$ cat src/rtl/mmio_console_fifo.sv
// Memory-mapped console device on the core store path.
// Channel stores are tagged with their channel and print mode and queued in a
// small FIFO that drains to a valid/ready sink. Also holds the per-channel
// mode register, the exit/pass-fail mailbox and a readable status word.
module mmio_console_fifo #(
  parameter logic [31:0] BASE_ADDR = 32'h0000_FFE0,
  parameter int          NUM_CHAN  = 4,
  parameter int          DEPTH     = 8,
  parameter int          OVF_W     = 16
) (
  input  logic                                             clk,
  input  logic                                             reset,
  input  logic                                             memwrite,
  input  logic [31:0]                                      dataadr,
  input  logic [31:0]                                      writedata,
  output logic                                             rd_hit,
  output logic [31:0]                                      readdata,
  output logic                                             out_valid,
  input  logic                                             out_ready,
  output logic [31:0]                                      out_data,
  output logic [((NUM_CHAN > 1) ? $clog2(NUM_CHAN) : 1)-1:0] out_chan,
  output logic                                             out_char,
  output logic                                             done,
  output logic                                             pass,
  output logic [31:0]                                      exit_code,
  output logic                                             finished,
  output logic [OVF_W-1:0]                                 ovf_count
);

  localparam int CW   = (NUM_CHAN > 1) ? $clog2(NUM_CHAN) : 1;
  localparam int AW   = (DEPTH > 1) ? $clog2(DEPTH) : 1;
  localparam int CNTW = AW + 1;

  typedef struct packed {
    logic [31:0]   data;
    logic [CW-1:0] chan;
    logic          is_char;
  } entry_t;

  entry_t              mem_q [DEPTH];
  entry_t              mem_d [DEPTH];
  logic [AW-1:0]       wr_ptr_q, wr_ptr_d;
  logic [AW-1:0]       rd_ptr_q, rd_ptr_d;
  logic [CNTW-1:0]     count_q, count_d;
  logic [NUM_CHAN-1:0] mode_q, mode_d;
  logic                done_q, done_d;
  logic                pass_q, pass_d;
  logic [31:0]         exit_code_q, exit_code_d;
  logic [OVF_W-1:0]    ovf_q, ovf_d;

  logic [31:0] addr_off;
  logic [29:0] word_idx;
  logic        aligned;
  logic        ch_hit, mode_hit, exit_hit, status_hit;
  logic        push_req, push, pop, full, empty;
  entry_t      new_entry;
  entry_t      head;

  // Register decode: offset from the base must be an exact word index; addresses below the base wrap far out of range
  always_comb begin
    addr_off   = dataadr - BASE_ADDR;
    word_idx   = addr_off[31:2];
    aligned    = (addr_off[1:0] == 2'b00);
    ch_hit     = aligned && (word_idx < 30'(NUM_CHAN));
    mode_hit   = aligned && (word_idx == 30'(NUM_CHAN));
    exit_hit   = aligned && (word_idx == 30'(NUM_CHAN + 1));
    status_hit = aligned && (word_idx == 30'(NUM_CHAN + 2));
  end

  // FIFO control, mode/exit register updates and the saturating drop counter
  always_comb begin
    empty     = (count_q == '0);
    full      = (count_q == CNTW'(DEPTH));
    out_valid = !empty;
    pop       = out_valid && out_ready;
    push_req  = memwrite && ch_hit && !done_q;
    push      = push_req && (!full || pop);

    new_entry.chan    = word_idx[CW-1:0];
    new_entry.is_char = mode_q[word_idx[CW-1:0]];
    new_entry.data    = new_entry.is_char ? {24'h0, writedata[7:0]} : writedata;

    mem_d = mem_q;
    if (push) begin
      mem_d[wr_ptr_q] = new_entry;
    end
    wr_ptr_d = wr_ptr_q + AW'(push);
    rd_ptr_d = rd_ptr_q + AW'(pop);
    count_d  = count_q + CNTW'(push) - CNTW'(pop);

    ovf_d = ovf_q;
    if (push_req && full && !pop && (ovf_q != '1)) begin
      ovf_d = ovf_q + OVF_W'(1);
    end

    mode_d = mode_q;
    if (memwrite && mode_hit) begin
      mode_d = writedata[NUM_CHAN-1:0];
    end

    done_d      = done_q;
    pass_d      = pass_q;
    exit_code_d = exit_code_q;
    if (memwrite && exit_hit && !done_q) begin
      done_d      = 1'b1;
      pass_d      = (writedata == 32'h0);
      exit_code_d = writedata;
    end
  end

  // State registers; reset discards queued entries immediately
  always_ff @(posedge clk or posedge reset) begin
    if (reset) begin
      for (int i = 0; i < DEPTH; i++) begin
        mem_q[i] <= '0;
      end
      wr_ptr_q    <= '0;
      rd_ptr_q    <= '0;
      count_q     <= '0;
      mode_q      <= '0;
      done_q      <= 1'b0;
      pass_q      <= 1'b0;
      exit_code_q <= '0;
      ovf_q       <= '0;
    end else begin
      mem_q       <= mem_d;
      wr_ptr_q    <= wr_ptr_d;
      rd_ptr_q    <= rd_ptr_d;
      count_q     <= count_d;
      mode_q      <= mode_d;
      done_q      <= done_d;
      pass_q      <= pass_d;
      exit_code_q <= exit_code_d;
      ovf_q       <= ovf_d;
    end
  end

  // Head read straight from storage and forced to zero while the queue is empty; readback mux for MODE/STATUS
  always_comb begin
    head      = mem_q[rd_ptr_q];
    out_data  = out_valid ? head.data : 32'h0;
    out_chan  = out_valid ? head.chan : '0;
    out_char  = out_valid ? head.is_char : 1'b0;
    done      = done_q;
    pass      = pass_q;
    exit_code = exit_code_q;
    finished  = done_q && empty;
    ovf_count = ovf_q;
    rd_hit    = mode_hit || status_hit;
    readdata  = 32'h0;
    if (mode_hit) begin
      readdata = 32'(mode_q);
    end else if (status_hit) begin
      readdata = {16'(ovf_q), 8'(count_q), 6'b0, full, empty};
    end
  end

endmodule

$ cat config.mk
export PLATFORM = asap7
export DESIGN_NAME = mmio_console_fifo
export DESIGN_NICKNAME = d
export VERILOG_FILES = /design/src/rtl/mmio_console_fifo.sv
export SDC_FILE = /design/constraint.sdc
export NUM_CORES = 1
export LEC_CHECK = 0
export BUFFER_PORTS_ARGS = -buffer_cell BUFx4_ASAP7_75t_R
export CAP_MARGIN = 10
export CORE_UTILIZATION = 25
export CORNER = TC
export CTS_BUF_LIST = BUFx2_ASAP7_75t_R
export CTS_CLUSTER_SIZE = 24
export DETAILED_ROUTE_END_ITERATION = 6
export HOLD_SLACK_MARGIN = 8.0
export PLACE_DENSITY = 0.47
export SYNTH_ARGS = -nofsm -noshare
export SYNTH_HDL_FRONTEND = slang
export SYNTH_SLANG_ARGS = --single-unit
$ cat constraint.sdc
# times in ps, capacitances in fF
create_clock -name clk -period 1550 [get_ports clk]
set_input_delay 232.5 -clock clk [delete_from_list [all_inputs] [get_ports clk]]
set_output_delay 232.5 -clock clk [all_outputs]
set_load 0.5 [all_outputs]
* Word level (Yosys, flattened, before mapping)
Index checks and enable logic that the tools add are counted.
Word-level totals: bits in latches 0, memories kept 0, output and inout port bits 120, bits of input ports 68, logic and storage cells 89, RAM bits 0, register bits after elaboration 344, bits in read-only memories 0
Cells by class: $lt $le $gt $ge 5, shift operators 0, reduce and logical (&&, ||, !) cells 25, multipliers 0, equal/unequal tests 5, mux-type cells 14, bitwise logic cells 2, divide/modulo/power cells 0, add/sub/neg operators 6
Operator list (number):
- $bwmux W280 | 1
- $mux W32 | 4
- $bmux W35 S3 | 1
- $demux W35 S3 | 1
- $mux W35 | 3
- $eq A30 B3 Y1 const B | 3
- $logic_not A32 Y1 | 1
- $sub A32 B16 Y32 const B | 1
- $lt A30 B3 Y1 const B | 1
- $add A16 B1 Y16 const B | 1
- $logic_and A1 B1 Y1 | 16
- $ne A16 B16 Y1 const B | 1
- $ge A4 B4 Y1 const B | 2
- $not A3 Y4 | 2
- $add A3 B1 Y3 | 2
- $add A4 B1 Y4 | 1
- $eq A4 B4 Y1 const B | 1
- $logic_not A1 Y1 | 4
- $logic_not A4 Y1 | 1
- $lt A4 B1 Y1 const B | 1
- $sub A4 B1 Y4 | 1
- $lt A2 B3 Y1 const B | 1
- $bmux W1 S2 | 1
- $logic_not A2 Y1 | 1
- other kinds (3) | 5

* Logic depth before layout (Yosys ltp)
depth after elaboration 8, gate-level depth with buffers 11, depth with buffers taken out 10

* Least setup slack after synthesis
OpenSTA, ideal clock, no wires.
path kind input to output, start input dataadr[18], end output readdata[10], arrival time 504.8 ps, setup slack 812.7 ps, required time 1317.5 ps, cell stages on the path 7, path buffers 1, cells stage by stage OR4x1 -> OR5x1 -> OA21x2 -> OR5x2 -> NOR3x1 -> BUFx2 -> AND3x1
On the way: longest elaborated chain between the ends 5, elaborated cells between the ends (all ways) 7, classes of those cells add/sub (1); eq/ne (2); mux (2); reduce/logical (2)
Ends and longest elaborated chain:
- start: declaration | RTL line 14 | input logic [31:0] dataadr,
- $sub A32 B16 Y32 (*) | RTL line 61 | addr_off = dataadr - BASE_ADDR;
- $eq A30 B3 Y1 | RTL line 67 | status_hit = aligned && (word_idx == 30'(NUM_CHAN + 2));
- $logic_and A1 B1 Y1 | RTL line 67
- $mux W32 | RTL line 153 | end else if (status_hit) begin
- $mux W32 (*) | RTL line 151 | if (mode_hit) begin
- end: declaration | RTL line 17 | output logic [31:0] readdata,
Every way passes the cells marked *; elsewhere a longest branch is shown, timed or not.

* Final worst setup path
start register rd_ptr_q[0], end output out_data[17]
On the way: longest elaborated chain between the ends 5
Ends and longest elaborated chain:
- start: declaration | RTL line 43 | logic [AW-1:0] rd_ptr_q, rd_ptr_d;
- start signal: assignment | RTL line 128 | rd_ptr_q <= rd_ptr_d;
- $not A3 Y4 (implied by the code) | RTL line 140 | head = mem_q[rd_ptr_q];
- $bmux W35 S3 | RTL line 140
- $mux W35 (implied by the code) (2 in a row) | RTL line 140
- $mux W32 | RTL line 141 | out_data = out_valid ? head.data : 32'h0;
- end: declaration | RTL line 20 | output logic [31:0] out_data,
Every way passes these cells. The select of a mux whose other input is x is not followed.

==> results.txt <==
The run finished with clean final reports. The capturing element type of the critical path is a primary output. The number of inserted diodes is 0. The die covers 1240 um^2. The max-cap check violation count came out at 0.

The cell count after placement is 2627. The count of hold-fix buffers inserted at cts is 0. By startpoint and endpoint, the worst setup path is classified as register to primary output. The number of CTS-inserted buffers came out at 67. The final-layout worst hold slack came out at 61.19 ps.

The portion of synthesized cell area occupied by the leading cell type came out at 0.4727. The number of routed nets with antenna violations came out at 0. The count of placed standard cells in the final layout, fillers left out is 2747. DFFASRHQNx1 takes more of the synthesized area than any other cell. The transition time of the tightest slew-check pin is 258.9 ps.

Summing all placed instances gives a cell area of 302.9 um^2. The worst-case IR drop observed on VDD is 1.288 mV. The post-route minimum period came out at 844.1 ps. Of the cells placed in the final design, the portion with a size suffix greater than 1 is 0.3445.

After synthesis, the cell types taking the most area are DFFASRHQNx1, NAND2x1, OA21x2. The fill cell instance count of the final layout is 5030. The initial DRC count came out at 391. From synthesis to final layout, the design area changed by 13.15%.

The hold violation total from the final report is 0. Once routing completed, OpenROAD measured the worst setup slack at 705.9 ps. The worst slew margin relative to its limit is 0.1910. From bottom edge to top edge, the die measures 35.22 um.

The leakage power total came out at 270.6 nW. The via count is 19.38k. The detailed-placement wirelength estimate is 4.015 mm. The family with the most delay on the worst path is buffers and inverters.

The initial utilization of the core area, before any placement, comes to 0.2526. Dividing the final minimum period by the clock period gives 0.5446. The final number of setup-violating endpoints is 0. The areal power density over the cells came out at 2167 nW/um^2. The per-cell routed wire length came out at 2.533 um. The synthesized area divided by synthesized cell count came out at 0.1429 um^2. The area inside the core boundary is 1092 um^2. The number of iterations in the first detailed-routing pass is 4. The worst hold path begins at ovf_count[15]. The total negative slack for setup checks came out at 0 ps. Traced cell by cell, the critical path runs through BUFx10, BUFx24, BUFx24, NAND2x1, OA211x2, OR3x1, AND3x1, BUFx4. The highest attainable clock frequency came out at 1185 MHz.

The post-CTS setup repair buffer count came out at 0. Dividing the detail-routed via count by the number of cells gives 7.054. Setup repair after global routing left no endpoint under its margin.

The worst stage delay on the critical path is 166 ps. The total number of yosys warnings came out at 1. The later-pin clock latency in the skew report is 115 ps. Summed over all layers, the routed wires come to 6.959 mm.

The worst-path maximum fanout is 110. In the global route stage, overall resource usage came out at 0.06672. The die width came out at 35.22 um. Data on the critical path arrives at its endpoint at 612 ps. Overall power consumption after layout is estimated at 0.6764 mW. The count of H-tree levels built during CTS is 3. The final standard cell utilization of the core is 0.2858. Synthesis handed over a netlist of 1931 instances. The placement row count is 122.

The fraction of the yosys area taken by sequential cells came out at 0.4727. The worst slack at placement is 707.5 ps. The most critical setup path has its startpoint at rd_ptr_q[0]. Routability-driven placement finished with a final weighted congestion of 0.5338.

The number of nets in the finished design is 2461. The most numerous cell on the critical path is BUFx24. With fillers left out, the area of the finished cells amounts to 312.2 um^2. The aggregate global routing overflow came out at 0. At the worst endpoint, the required time is 1318 ps.

The distinct cell type count of the synthesized netlist is 35. The worst register-to-register path begins at count_q[1]. The clock tree skew after final layout came out at 11.26 ps. In this run the clock root is driven by a BUFx2. The number of buffer cells added on primary ports came out at 179. The number of gates resized after CTS was 0. The max-slew violation count is 0. For this run, design rule violations remaining after detail routing come to 0. 188 I/O pins were placed. The global-route wire length before repair came out at 10.32 mm. TritonCTS built the clock tree. The critical path contains buffers and inverters numbering 4 combined. The worst register-to-register path has a setup slack of 988 ps. The sink count of the clock tree is 344. The clock slew seen by the registers of the worst setup and hold paths came out at 25 ps. The maximum number of pins on one net before global-route repair is 185. The number of storage elements in the synthesis netlist came out at 344.

The longest clock path from root to sink contains 3 buffers. The synthesized area came out at 275.9 um^2. The largest individual stage delay along the critical path comes from the cell DFFASRHQNx1.

The via count of the first global-routing pass came out at 17.41k. The worst hold path belongs to the class register to register. The worst setup path is launched from a register.
==> report_power, final <==
group	total, mW	internal [mW]	switching [mW]
Clock	0.169	0.0669	0.102
Sequential	0.232	0.225	0.00710
Combinational	0.275	0.137	0.137
Total	0.676	0.429	0.247
==> sequential cells by signal (all words and copies together) (netlist names) <==
name       flops
mem_q        280
exit_code     32
wr_ptr_q       3
done           1
pass           1
ovf_count     16
rd_ptr_q       3
mode_q         4
count_q        4
==> path summary, 6_finish.rpt <==
kind	cells after the start	end
worst min register to register	1	ovf_count[15]
max in group asynchronous	4	mem_q[111]
min in group asynchronous	2	exit_code[5]
worst min-delay path	1	ovf_count[15]
worst max-delay path	8	out_data[17]
worst max register to register	8	mem_q[86]
==> per-layer routing <==
| metal | vias to the layer above | wire [um] | GRT usage |
|---|---|---|---|
| M7 | - | 0 | 0 |
| M6 | 2 | 4 | 0 |
| M5 | 3 | 178 | 0.01593 |
| M4 | 178 | 546 | 0.01791 |
| M3 | 976 | 3308 | 0.1309 |
| M2 | 11290 | 2921 | 0.1619 |
| M1 | 6932 | - | - |
==> synthesized netlist by cell type, drive strengths merged <==
master,n
OAI21,6
AO21,6
XNOR2,18
OR4,22
OA22,1
NOR2,6
OA211,145
OR2,5
NAND2,466
OR5,22
AOI21,1
AO31,1
AND3,62
INV,216
OR3,87
NAND3,1
XOR2,1
OA21,320
AND4,2
AND2,29
AND5,3
AO22,1
DFFASRHQN,344
NOR3,2
TIEHI,1
OA33,1
TIELO,1
FA,1
BUF,160
==> logic make-up (layout without fill, tap and decap cells) <==
family / after synthesis / in the layout / share of synthesized area
other: 2 / 352 / 0.0003171
flip-flops: 344 / 344 / 0.4727
adder cells (fa/ha/maj): 1 / 1 / 0.0007399
XOR/XNOR: 19 / 19 / 0.01126
AND/OR/NAND/NOR: 707 / 707 / 0.2290
AO/OA/AOI/OAI: 482 / 482 / 0.1869
buffers and inverters: 376 / 536 / 0.09909
==> area by class of cell <==
| type | instances | area, um^2 | share of cell area |
|---|---|---|---|
| Clock buffer | 102 | 7.436 | 0.02382 |
| Clock inverter | 16 | 0.9477 | 0.003036 |
| Inverter | 216 | 9.506 | 0.03045 |
| Multi-Input combinational cell | 1209 | 118.1 | 0.3782 |
| Sequential cell | 344 | 130.4 | 0.4177 |
| Tap cell | 306 | 8.923 | 0.02858 |
| Tie cell | 352 | 15.40 | 0.04932 |
| Timing Repair Buffer | 202 | 21.51 | 0.06889 |
==> cell usage in the layout, fill, tap and decap left out, types with 4 or more instances in the layout <==
| cell | synthesis | routed |
|---|---|---|
| NAND2x1 | 466 | 466 |
| DFFASRHQNx1 | 344 | 344 |
| TIEHIx1 | 1 | 344 |
| OA21x2 | 320 | 320 |
| INVx1 | 216 | 214 |
| BUFx4 | 0 | 179 |
| OA211x2 | 145 | 145 |
| BUFx2 | 89 | 102 |
| OR3x1 | 86 | 86 |
| AND3x1 | 62 | 62 |
| AND2x2 | 29 | 29 |
| OR4x1 | 22 | 22 |
| OR5x1 | 21 | 21 |
| INVx2 | 0 | 16 |
| XNOR2x2 | 14 | 14 |
| BUFx3 | 30 | 13 |
| TIELOx1 | 1 | 8 |
| BUFx6f | 17 | 7 |
| NOR2x1 | 6 | 6 |
| AO21x1 | 6 | 6 |
| OAI21x1 | 6 | 6 |
| OR2x2 | 5 | 5 |
| XNOR2x1 | 4 | 4 |
(Power assumes the default switching activity.)
